[src/rtl/pc_fetch_unit.sv]
// Program counter and instruction-fetch front end.
// Issues one fetch at a time to instruction memory, forms redirect targets
// (JR > J/JAL > taken branch) from the instruction currently held in if_*,
// parks a returning word in a one-entry skid buffer when decode is stalled,
// and drops any word fetched down a path that a redirect has abandoned.
//
// Handshake: imem_req/imem_addr are held steady from the cycle a request is
// raised until the cycle imem_ack=1 (data in imem_rdata that same cycle);
// if_* is offered to decode while if_valid=1 and is taken on any cycle where
// if_valid=1 and stall=0.
module pc_fetch_unit #(
    parameter logic [31:0] RESET_PC = 32'h0000_0000
) (
    input  logic        clk,
    input  logic        rst_n,
    input  logic [31:0] branch_offset_sl2,
    input  logic        branch_taken,
    input  logic        jump_en,
    input  logic [25:0] jump_index,
    input  logic        jr_en,
    input  logic [31:0] jr_target,
    input  logic        stall,
    output logic        imem_req,
    output logic [31:0] imem_addr,
    input  logic        imem_ack,
    input  logic [31:0] imem_rdata,
    output logic        if_valid,
    output logic [31:0] if_pc,
    output logic [31:0] if_instr,
    output logic [1:0]  dbg_state
);

    typedef enum logic [1:0] {
        S_BOOT  = 2'd0,
        S_FETCH = 2'd1,
        S_BLOCK = 2'd2
    } state_t;

    state_t      state, state_nx;
    logic [31:0] pc, pc_nx;
    logic        if_valid_nx;
    logic [31:0] if_pc_nx, if_instr_nx;
    logic        skid_valid, skid_valid_nx;
    logic [31:0] skid_pc, skid_pc_nx, skid_instr, skid_instr_nx;
    logic        kill_pending, kill_pending_nx;
    logic [31:0] kill_target, kill_target_nx;

    logic        redirect;
    logic        slot_free;
    logic [31:0] pc4;
    logic [31:0] target;

    // Redirect decode: only the instruction being handed to decode this cycle may redirect.
    always_comb begin
        pc4      = if_pc + 32'd4;
        redirect = if_valid & ~stall & (jr_en | jump_en | branch_taken);
        if (jr_en) begin
            target = {jr_target[31:2], 2'b00};
        end else if (jump_en) begin
            target = {pc4[31:28], jump_index, 2'b00};
        end else begin
            target = pc4 + branch_offset_sl2;
        end
        slot_free = ~if_valid | ~stall;
    end

    // Next-state and datapath updates for the fetch FSM.
    always_comb begin
        state_nx        = state;
        pc_nx           = pc;
        if_valid_nx     = if_valid;
        if_pc_nx        = if_pc;
        if_instr_nx     = if_instr;
        skid_valid_nx   = skid_valid;
        skid_pc_nx      = skid_pc;
        skid_instr_nx   = skid_instr;
        kill_pending_nx = kill_pending;
        kill_target_nx  = kill_target;

        // Decode takes the current word (or redirects away from its successor).
        if (if_valid && !stall) begin
            if_valid_nx = 1'b0;
        end

        case (state)
            S_BOOT: begin
                state_nx = S_FETCH;
            end
            S_FETCH: begin
                if (imem_ack) begin
                    kill_pending_nx = 1'b0;
                    if (redirect) begin
                        pc_nx = target;
                    end else if (kill_pending) begin
                        pc_nx = kill_target;
                    end else begin
                        pc_nx = pc + 32'd4;
                        if (slot_free) begin
                            if_valid_nx = 1'b1;
                            if_pc_nx    = pc;
                            if_instr_nx = imem_rdata;
                        end else begin
                            skid_valid_nx = 1'b1;
                            skid_pc_nx    = pc;
                            skid_instr_nx = imem_rdata;
                            state_nx      = S_BLOCK;
                        end
                    end
                end else if (redirect) begin
                    // Request already in flight: let it finish, then discard it.
                    kill_pending_nx = 1'b1;
                    kill_target_nx  = target;
                end
            end
            S_BLOCK: begin
                if (redirect) begin
                    skid_valid_nx = 1'b0;
                    pc_nx         = target;
                    state_nx      = S_FETCH;
                end else if (!stall) begin
                    if_valid_nx   = 1'b1;
                    if_pc_nx      = skid_pc;
                    if_instr_nx   = skid_instr;
                    skid_valid_nx = 1'b0;
                    state_nx      = S_FETCH;
                end
            end
            default: begin
                state_nx = S_BOOT;
            end
        endcase
    end

    // State register with asynchronous active-low reset.
    always_ff @(posedge clk or negedge rst_n) begin
        if (!rst_n) begin
            state        <= S_BOOT;
            pc           <= RESET_PC;
            if_valid     <= 1'b0;
            if_pc        <= 32'd0;
            if_instr     <= 32'd0;
            skid_valid   <= 1'b0;
            skid_pc      <= 32'd0;
            skid_instr   <= 32'd0;
            kill_pending <= 1'b0;
            kill_target  <= 32'd0;
        end else begin
            state        <= state_nx;
            pc           <= pc_nx;
            if_valid     <= if_valid_nx;
            if_pc        <= if_pc_nx;
            if_instr     <= if_instr_nx;
            skid_valid   <= skid_valid_nx;
            skid_pc      <= skid_pc_nx;
            skid_instr   <= skid_instr_nx;
            kill_pending <= kill_pending_nx;
            kill_target  <= kill_target_nx;
        end
    end

    assign imem_req  = (state == S_FETCH);
    assign imem_addr = pc;
    assign dbg_state = state;

endmodule

[config.mk]
export PLATFORM = asap7
export DESIGN_NAME = pc_fetch_unit
export DESIGN_NICKNAME = d
export VERILOG_FILES = /design/src/rtl/pc_fetch_unit.sv
export SDC_FILE = /design/constraint.sdc
export NUM_CORES = 1
export LEC_CHECK = 0
export ABC_AREA = 0
export BUFFER_PORTS_ARGS = -buffer_cell BUFx3_ASAP7_75t_R
export CAP_MARGIN = 20
export CORE_AREA = 2 2 29.2 29.4
export CORNER = WC
export CTS_BUF_LIST = BUFx8_ASAP7_75t_R
export CTS_CLUSTER_SIZE = 25
export DETAILED_ROUTE_END_ITERATION = 16
export DIE_AREA = 0 0 31.2 31.4
export PLACE_DENSITY = 0.5
export SLEW_MARGIN = 20
export SYNTH_ARGS = -nofsm -noshare
export SYNTH_HDL_FRONTEND = slang
export SYNTH_SLANG_ARGS = --single-unit
[constraint.sdc]
# times in ps, capacitances in fF
create_clock -name clk -period 1211 [get_ports clk]
set_clock_uncertainty 5 [all_clocks]
set_input_delay 60.55 -clock clk [delete_from_list [all_inputs] [get_ports clk]]
set_output_delay 60.55 -clock clk [all_outputs]
set_load 10 [all_outputs]
==> results of run 1 <==
## final timing paths
check / endpoint
setup / recovery: imem_addr[30]
hold / removal: skid_instr[0]
setup reg to reg: imem_addr[30]
hold reg to reg: if_instr[28]
max in group asynchronous: if_valid
min in group asynchronous: if_instr[6]
## where the power goes
part           switching [mW]  internal [mW]  leakage (nW)
logic                   0.409          0.340          2010
clock network          0.0633         0.0445          86.3
registers              0.0733          0.259           491
## critical path, stage by stage, from the launching register on
cell and delay (ps):
DFFASRHQNx1 130, INVx1 89, AND4x1 94, NAND2x1 66, OR3x1 82, OR4x1 109
XNOR2x2 82, XNOR2x2 47, AND4x1 58, NOR3x1 30, AOI221x1 22, AND5x1 82
AND4x1 54, OR3x1 26
## cell usage in the layout (no fill, tap or decap), types with 9 or more instances in the layout
master / count
NAND2x1: 188
OA211x2: 141
BUFx3: 234
AND3x1: 37
AOI21x1: 54
BUFx8: 18
TIEHIx1: 196
OA21x2: 106
DFFASRHQNx1: 196
OR4x1: 16
OAI21x1: 32
AO21x1: 186
XNOR2x2: 95
OR2x2: 47
AND2x2: 35
INVx1: 151
BUFx2: 78
OA31x2: 9
NOR2x1: 63
NAND3x1: 10
OR3x1: 63
AO221x1: 14
OR5x1: 10
XOR2x2: 15
## per-stage QoR
stage	utilization	instance area, um^2	instances	hold WS, ps
after global placement	0.340	249	2248	76.6
after global routing	0.359	262	2363	0.225
final	0.359	262	2363	9.80
after detailed placement	0.341	249	2253	78.3
after floorplan	-	228	1863	27.3
after CTS	0.353	258	2333	0.122
## flip-flops by register name, indices dropped and copies added, names as in the netlist
name          cells
if_valid          1
if_instr         32
kill_target      32
skid_instr       32
dbg_state         2
skid_pc          32
imem_addr        32
if_pc            32
kill_pending      1
## synth_stat cells, types with 4 or more instances
cell         instances  area [um^2]
DFFASRHQNx1        196         74.3
NAND2x1            188         16.4
AO21x1             187         16.4
INVx1              154         6.74
OA211x2            141         16.4
BUFx2              115         8.38
OA21x2             106         10.8
XNOR2x2             95         15.2
NOR2x1              63         5.51
OR3x1               63         5.51
AOI21x1             54         6.30
OR2x2               47         4.11
AND3x1              37         3.24
AND2x2              35         3.06
OAI21x1             32         3.73
OR4x1               16         1.63
XOR2x2              15         2.41
AO221x1             14         2.04
NAND3x1             10         1.60
OR5x1               10         1.17
AO22x1               9         1.18
OA31x2               9         1.97
AO31x2               8         1.87
AOI22x1              8         1.17
NOR3x1               8         1.28
AND4x1               7        0.714
MAJx2                7        0.919
OA22x2               7         1.02
AOI211x1             5        0.875
AO32x1               4        0.467
## logic make-up (layout without fill, tap and decap cells)
kind of cell,Yosys count,in the layout,synth area share
xor+xnor,110,110,0.0804
flops,196,196,0.339
fa+ha+maj,8,8,0.00511
compound gates,597,597,0.304
other cells,1,196,0.000199
simple gates,487,487,0.203
buf+inv,269,518,0.0689
## timing repair
item                      4_1_cts  5_1_grt
setup buffers                   0        0
hold endpoints to repair      108       16
hold buffers                   48       16
## metal layers
layer | routed length (um) | track usage | share of wire | vias to the layer above
M4 | 615 | 0.0310 | 0.095 | 141
M5 | 234 | 0.0207 | 0.036 | 0
M1 | - | - | - | 6464
M6 | 0 | 0 | 0 | 0
M3 | 2950 | 0.143 | 0.46 | 926
M7 | 0 | 0 | 0 | -
M2 | 2660 | 0.184 | 0.41 | 10100
## layout make-up
type	instances	area [um^2]	area share
Clock buffer	17	2.97	0.0113
Clock inverter	15	2.48	0.00944
Inverter	154	6.78	0.0258
Multi-Input combinational cell	1202	130	0.496
Sequential cell	196	74.3	0.283
Tap cell	251	7.32	0.0279
Tie cell	196	8.57	0.0327
Timing Repair Buffer	332	29.9	0.114
==> out/qor.csv, run 1 <==
metric,value,unit
IO Port Bufs,226,
HP Start,imem_rdata[0],
Place WS,215,ps
"Seq/Total Area, Yosys",0.339,
Hold Fails Final Rpt,0,
Cell variety after synth,39,
status,"complete, no violations",
cells on worst reg2reg path,13,
CTS tree,done,
Die Y,31.4,um
fillers,3552,
Hold WC Path Type,input pin to flop,
die width,31.2,um
Slew headroom,0.245,
Reg-to-Reg Start,if_pc[13],
Max Cap Viol,0,
WL per Instance,2.73,um
Crit path required time,1277,ps
vias in the first global route,15300,
Worst setup EP type,flop,
Final period util,0.840,
CTS resizes,0,
total chip power,1.19,mW
Avg Inst Size Synth,0.132,um^2
# IOs,229,
area delta synth->final,19.6,%
setup violators final,0,
CP Launch Point,if_pc[13],
Final ANT Viol Nets,0,
Final Slew Violations,0,
ANT cells,0,
Root Buffer,BUFx8,
# H-tree levels,4,
Vias/cell,7.46,
Hold Crit Depth,3,
1st-iter DRT viols,375,
setup ws final,194,ps
Clock Sinks,196,
nets,2229,
TNS Setup,0,ps
DRT Pass-1 Iters,4,
Initial Util,0.300,
clock latency on the worst-skew pair,102,ps
crit path time final,1017,ps
Post-Syn Instances,1668,
worst vdd ir,1.59,mV
Least-Margin Pin Slew,241,ps
Post-synth ARST share,1.00,
gr ovfl total,0,
RSZ-0062 raised after global routing,no,
first-pass GRT wire length,9430,um
DRT Wirelength,6460,um
synthesized area,219,um^2
final estimated routing congestion in global placement,0.562,
Total GRT Usage,0.0770,
hpwl dp,4810,um
Max Fclk,983,MHz
crit path launch type,flop,
largest net degree at the start of global routing,66,
Remaining DRCs,0,
Num CTS Buffers,17,
prevailing post-synth register cell,DFFASRHQNx1,
R2R Setup Slk,194,ps
Cell Rows,100,
pwr dens,4540,nW/um^2
Max Fanout on Critical Path,11,
Core Box Area,732,um^2
clock buffer depth,2,
total of warnings raised by yosys,1,
die area,980,um^2
Critical Path AT,1083,ps
Setup CP Type,flop to flop,
total number of vias,17600,
LEAKAGE,2590,nW
share of cells above drive strength 1,0.401,
"Clk pin slew, worst setup/hold paths",31,ps
number of synthesized register bits,196,
Note: power is estimated with default switching activity, not from simulation.
==> inputs of run 2 (changes only) <==
clock period = 970 ps   (was 1211 ps; I/O delays follow)
==> out/qor.csv, run 2 (synthesis gave the netlist of run 1 again) <==
metric,value,unit,change
area delta synth->final,20.1,%,
final estimated routing congestion in global placement,0.567,,+1.0%
WL per Instance,2.71,um,-0.99%
Initial Util,0.300,,unchanged
share of cells above drive strength 1,0.408,,+0.00726
"commonest non-fill, non-tap cell in the layout",BUFx3,,
die area,980,um^2,unchanged
clock latency on the worst-skew pair,101,ps,-2 ps
postcts setup bufs,0,,unchanged
status,"complete, no violations",,
Max Fclk,1080,MHz,+9.6%
crit path cell chain,OR5x1 > OR3x1 > OR3x1 > BUFx6f > NOR3x1 > XNOR2x2 > AO21x1 > OR3x1 > OA211x2 > OA21x2 > OA211x2 > OA211x2 > OA31x2 > OA211x2,,
DRT Pass-1 Iters,4,,unchanged
Final ANT Viol Nets,0,,unchanged
Remaining DRCs,0,,unchanged
setup violators final,0,,unchanged
most frequent cells in the layout,"BUFx3 (229), DFFASRHQNx1 (196), TIEHIx1 (196), NAND2x1 (188), AO21x1 (186)",,
Cell Rows,100,,unchanged
TNS Setup,0,ps,unchanged
Worst setup EP type,flop,,
vias in the first global route,16000,,+4.3%
Setup CP Type,flop to flop,,
gr ovfl total,0,,unchanged
Hold WC Path Type,input pin to flop,,
Core Box Area,732,um^2,unchanged
Crit path required time,1055,ps,-222 ps
"Clk pin slew, worst setup/hold paths",29,ps,-2 ps
crit path launch type,flop,,
# H-tree levels,4,,unchanged
Max Fanout on Critical Path,17,,+6
clock buffer depth,2,,unchanged
first-pass GRT wire length,9570,um,+1.5%
Clock Sinks,196,,unchanged
Num CTS Buffers,17,,unchanged
Final period util,0.957,,+0.117
biggest cell delay along the critical path,102,ps,-28 ps
largest net degree at the start of global routing,70,,+6.1%
worst vdd ir,2.16,mV,+35%
hpwl dp,4800,um,about the same
Root Buffer,BUFx8,,
1st-iter DRT viols,458,,+22%
CTS tree,done,,
# IOs,229,,unchanged
DRT Wirelength,6480,um,+0.31%
Slew headroom,0.125,,-0.121
RSZ-0062 raised after global routing,no,,
Vias/cell,7.45,,about the same
Max Cap Viol,0,,unchanged
IO Port Bufs,226,,unchanged
ANT cells,0,,unchanged
Die Y,31.4,um,unchanged
slowest cell on the critical path,OR5x1,,
Total GRT Usage,0.0778,,+0.000750
total number of vias,17800,,+1.2%
Least-Margin Pin Slew,280,ps,+38.7 ps
cts hold-fix bufs,78,,+63%
Critical Path AT,1013,ps,-71 ps
Hold Fails Final Rpt,0,,unchanged
nets,2261,,+1.4%
crit path time final,928,ps,-89.3 ps
pwr dens,5610,nW/um^2,+24%
CP dominant cell by count,OA211x2,,
LEAKAGE,2590,nW,about the same
Final Slew Violations,0,,unchanged
die width,31.2,um,unchanged
total chip power,1.48,mW,+24%
## run 2: final timing paths
check                                     from              end  slack [ps]  cells after the start
worst max-delay path                  if_pc[6]    imem_addr[31]          42                     14
worst min-delay path             jr_target[24]  kill_target[24]          11                      4
worst max register to register        if_pc[6]    imem_addr[31]          42                     14
worst min register to register  kill_target[1]   kill_target[1]          76                      1
max in group asynchronous                rst_n  kill_target[11]         745                      5
min in group asynchronous                rst_n        if_pc[13]          25                      4
## run 2: final cells by class
class | count | area, um^2
fillers | 3565 | 468
multi-input cells | 1202 | 130
flip-flops and latches | 196 | 74.3
repair buffers | 364 | 32.0
tie cells | 196 | 8.57
well taps | 251 | 7.32
inverters | 154 | 6.77
clock buffers | 17 | 2.97
clock inverters | 14 | 1.68
## run 2: through the flow
stage                     hold WS, ps  utilization  worst slack (ps)  std cells  area [um^2]
final                            10.6        0.360              42.1       2394          264
after global routing           0.0281        0.360              19.3       2394          264
after CTS                       0.301        0.357              41.6       2380          261
after detailed placement         77.5        0.343              48.8       2271          251
after global placement           76.5        0.342              55.4       2269          251
after floorplan                  15.3            -              8.94       1863          228
## run 2: critical path, delay by kind of cell, from the launching register on
family | cells | cell delay (ps)
flops | 1 | 96
buf+inv | 1 | 41
compound gates | 7 | 352
xor+xnor | 1 | 72
simple gates | 5 | 340
## run 2: layer usage
layer | track usage | vias up | wire [um]
M1 | - | 6527 | -
M2 | 0.185 | 10200 | 2660
M7 | 0 | - | 0
M5 | 0.0232 | 0 | 263
M4 | 0.0285 | 151 | 593
M6 | 0 | 0 | 0
M3 | 0.145 | 999 | 2960
## run 2: power breakdown
group	leakage (nW)	internal (mW)	total, mW	switching, mW
Sequential	491	0.324	0.405	0.0808
Combinational	2030	0.427	0.954	0.524
Clock	71.3	0.0511	0.120	0.0690
Total	2590	0.802	1.48	0.674
==> inputs of run 3 (changes only) <==
--- a/config.mk
+++ b/config.mk
@@ -9,11 +9,11 @@
 export BUFFER_PORTS_ARGS = -buffer_cell BUFx3_ASAP7_75t_R
 export CAP_MARGIN = 20
-export CORE_AREA = 2 2 29.2 29.4
+export CORE_AREA = 2 2 21.8 22
 export CORNER = WC
 export CTS_BUF_LIST = BUFx8_ASAP7_75t_R
 export CTS_CLUSTER_SIZE = 25
 export DETAILED_ROUTE_END_ITERATION = 16
-export DIE_AREA = 0 0 31.2 31.4
-export PLACE_DENSITY = 0.5
+export DIE_AREA = 0 0 23.8 24
+export PLACE_DENSITY = 0.81
 export SLEW_MARGIN = 20
 export SYNTH_ARGS = -nofsm -noshare
==> constraint.sdc (replaced) <==
# times in ps, capacitances in fF
create_clock -name clk -period 970 [get_ports clk]
set_clock_uncertainty 5 [all_clocks]
set_input_delay 145.5 -clock clk [delete_from_list [all_inputs] [get_ports clk]]
set_output_delay 145.5 -clock clk [all_outputs]
set_load 10 [all_outputs]
==> out/qor.csv, run 3 (synthesis gave the netlist of run 1 again) <==
metric,value,unit,change
status,"complete, no violations",,
TNS Setup,0,ps,unchanged
clock latency on the worst-skew pair,95,ps,-6 ps
Final ANT Viol Nets,0,,unchanged
first-pass GRT wire length,8310,um,-13%
setup violators final,0,,unchanged
Slew headroom,0.262,,+0.137
Vias/cell,7.94,,+6.6%
largest net degree at the start of global routing,83,,+19%
Least-Margin Pin Slew,236,ps,-44.0 ps
die width,23.8,um,-24%
crit path cell chain,OR5x1 > BUFx2 > NOR3x2 > NAND2x1 > OR3x1 > OR4x2 > XNOR2x2 > XNOR2x2 > AND4x1 > NOR3x1 > AOI221x1 > AND5x1 > AND4x1 > OR3x1,,
Final period util,0.974,,+0.0176
length of routed wiring on M2,1840,um,-31%
Max Fanout on Critical Path,13,,-4
DRT Pass-1 Iters,4,,unchanged
Critical Path AT,1003,ps,-10 ps
# H-tree levels,4,,unchanged
Core Box Area,388,um^2,-47%
Worst setup EP type,flop,,
postcts setup bufs,0,,unchanged
crit path time final,945,ps,+17.1 ps
Max Fclk,1060,MHz,-1.8%
Finished Layout Cells,2209,,-7.7%
area delta synth->final,15.4,%,
slowest cell on the critical path,OR4x2,,
CTS tree,done,,
clock buffer depth,2,,unchanged
crit path launch type,flop,,
hpwl dp,4140,um,-14%
"commonest non-fill, non-tap cell in the layout",BUFx3,,
Remaining DRCs,0,,unchanged
DP Cell Count,2171,,-4.4%
most frequent cells in the layout,"BUFx3 (229), DFFASRHQNx1 (196), TIEHIx1 (196), NAND2x1 (188), AO21x1 (186)",,
IO Port Bufs,226,,unchanged
Cell Rows,73,,-27%
WL M4,763,um,+29%
final estimated routing congestion in global placement,0.629,,+11%
vias in the first global route,15500,,-2.9%
Total GRT Usage,0.111,,+0.0329
WL M3,2630,um,-11%
total number of vias,17500,,-1.7%
Final Slew Violations,0,,unchanged
Crit path required time,1028,ps,-27 ps
nets,2180,,-3.6%
share of cells above drive strength 1,0.386,,-0.0220
RSZ-0062 raised after global routing,no,,
DRT Wirelength,5430,um,-16%
fillers,2072,,-42%
LEAKAGE,2470,nW,-4.6%
gr ovfl total,0,,unchanged
Max Cap Viol,0,,unchanged
biggest cell delay along the critical path,103,ps,about the same
1st-iter DRT viols,643,,+40%
pwr dens,5760,nW/um^2,+2.7%
# IOs,229,,unchanged
"Clk pin slew, worst setup/hold paths",29,ps,about the same
worst vdd ir,1.74,mV,-19%
Die Y,24,um,-24%
Root Buffer,BUFx8,,
Clock Sinks,196,,unchanged
Hold WC Path Type,input pin to async pin,,
Setup CP Type,flop to flop,,
Num CTS Buffers,17,,unchanged
WL per Instance,2.46,um,-9.1%
ANT cells,0,,unchanged
die area,571,um^2,-42%
Hold Fails Final Rpt,0,,unchanged
Initial Util,0.565,,+0.265
[run 3: changes by cell type in the layout (fill, tap and decap cells not counted), moves of 2 or more]
cell | before | now
CKINVDCx5p33 | 3 | 1
BUFx2 | 111 | 44
INVx4 | 1 | 4
BUFx6f | 4 | 2
BUFx10 | 0 | 2
BUFx12f | 6 | 0
BUFx4f | 5 | 2
BUFx5 | 8 | 3
[run 3: worst paths after layout]
| kind | start | to | slack (ps) | cells past startpoint |
|---|---|---|---|---|
| min in group clk | imem_rdata[14] | skid_instr[14] | 72 | 2 |
| hold / removal | rst_n | if_pc[18] | 65 | 1 |
| hold reg to reg | kill_target[0] | kill_target[0] | 77 | 1 |
| max in group asynchronous | rst_n | if_instr[30] | 685 | 2 |
| setup reg to reg | if_pc[6] | imem_addr[30] | 25 | 14 |
| setup / recovery | if_pc[6] | imem_addr[30] | 25 | 14 |
[run 3: what timing repair did]
item,4_1_cts,5_1_grt
setup endpoints to repair,0,3
resized for setup,0,2
hold buffers,0,0
[run 3: critical path, delay by kind of cell (launching register included)]
kind / cells / cell delay [ps]
flops: 1 / 95
compound gates: 1 / 23
xor+xnor: 2 / 120
simple gates: 10 / 597
buf+inv: 1 / 68
[run 3: per-stage QoR]
step | hold WS [ps] | utilization | setup slack, ps | area [um^2] | power [mW]
2_1_floorplan | 73.8 | - | 8.94 | 228 | 1.18
3_3_place_gp | 76.5 | 0.638 | 25.6 | 248 | 1.32
3_5_place_dp | 77.2 | 0.638 | 13.9 | 248 | 1.33
4_1_cts | 69.8 | 0.649 | 6.72 | 252 | 1.46
5_1_grt | 61.5 | 0.652 | 3.34 | 253 | 1.51
6_report | 64.7 | 0.652 | 24.9 | 253 | 1.46
[run 3: area by class of cell]
class                           count  area, um^2  area share
Clock buffer                       18        3.15      0.0124
Clock inverter                     14        1.27     0.00501
Inverter                          154        6.77      0.0267
Multi-Input combinational cell   1202         130       0.514
Sequential cell                   196        74.3       0.293
Tap cell                          146        4.26      0.0168
Tie cell                          196        8.57      0.0339
Timing Repair Buffer              283        24.7      0.0975
[run 3: power breakdown]
group	internal [mW]	switching [mW]
sequential	0.324	0.0801
clock	0.0538	0.0671
combinational	0.419	0.514
[run 3: metal layers]
| layer | global-route usage | share of wire | up-vias |
|---|---|---|---|
| M1 | - | - | 6366 |
| M2 | 0.255 | 0.34 | 9672 |
| M3 | 0.218 | 0.48 | 1328 |
| M4 | 0.0386 | 0.14 | 173 |
| M5 | 0.0292 | 0.036 | 2 |
| M6 | 0 | 0 | 0 |
| M7 | 0 | 0 | - |
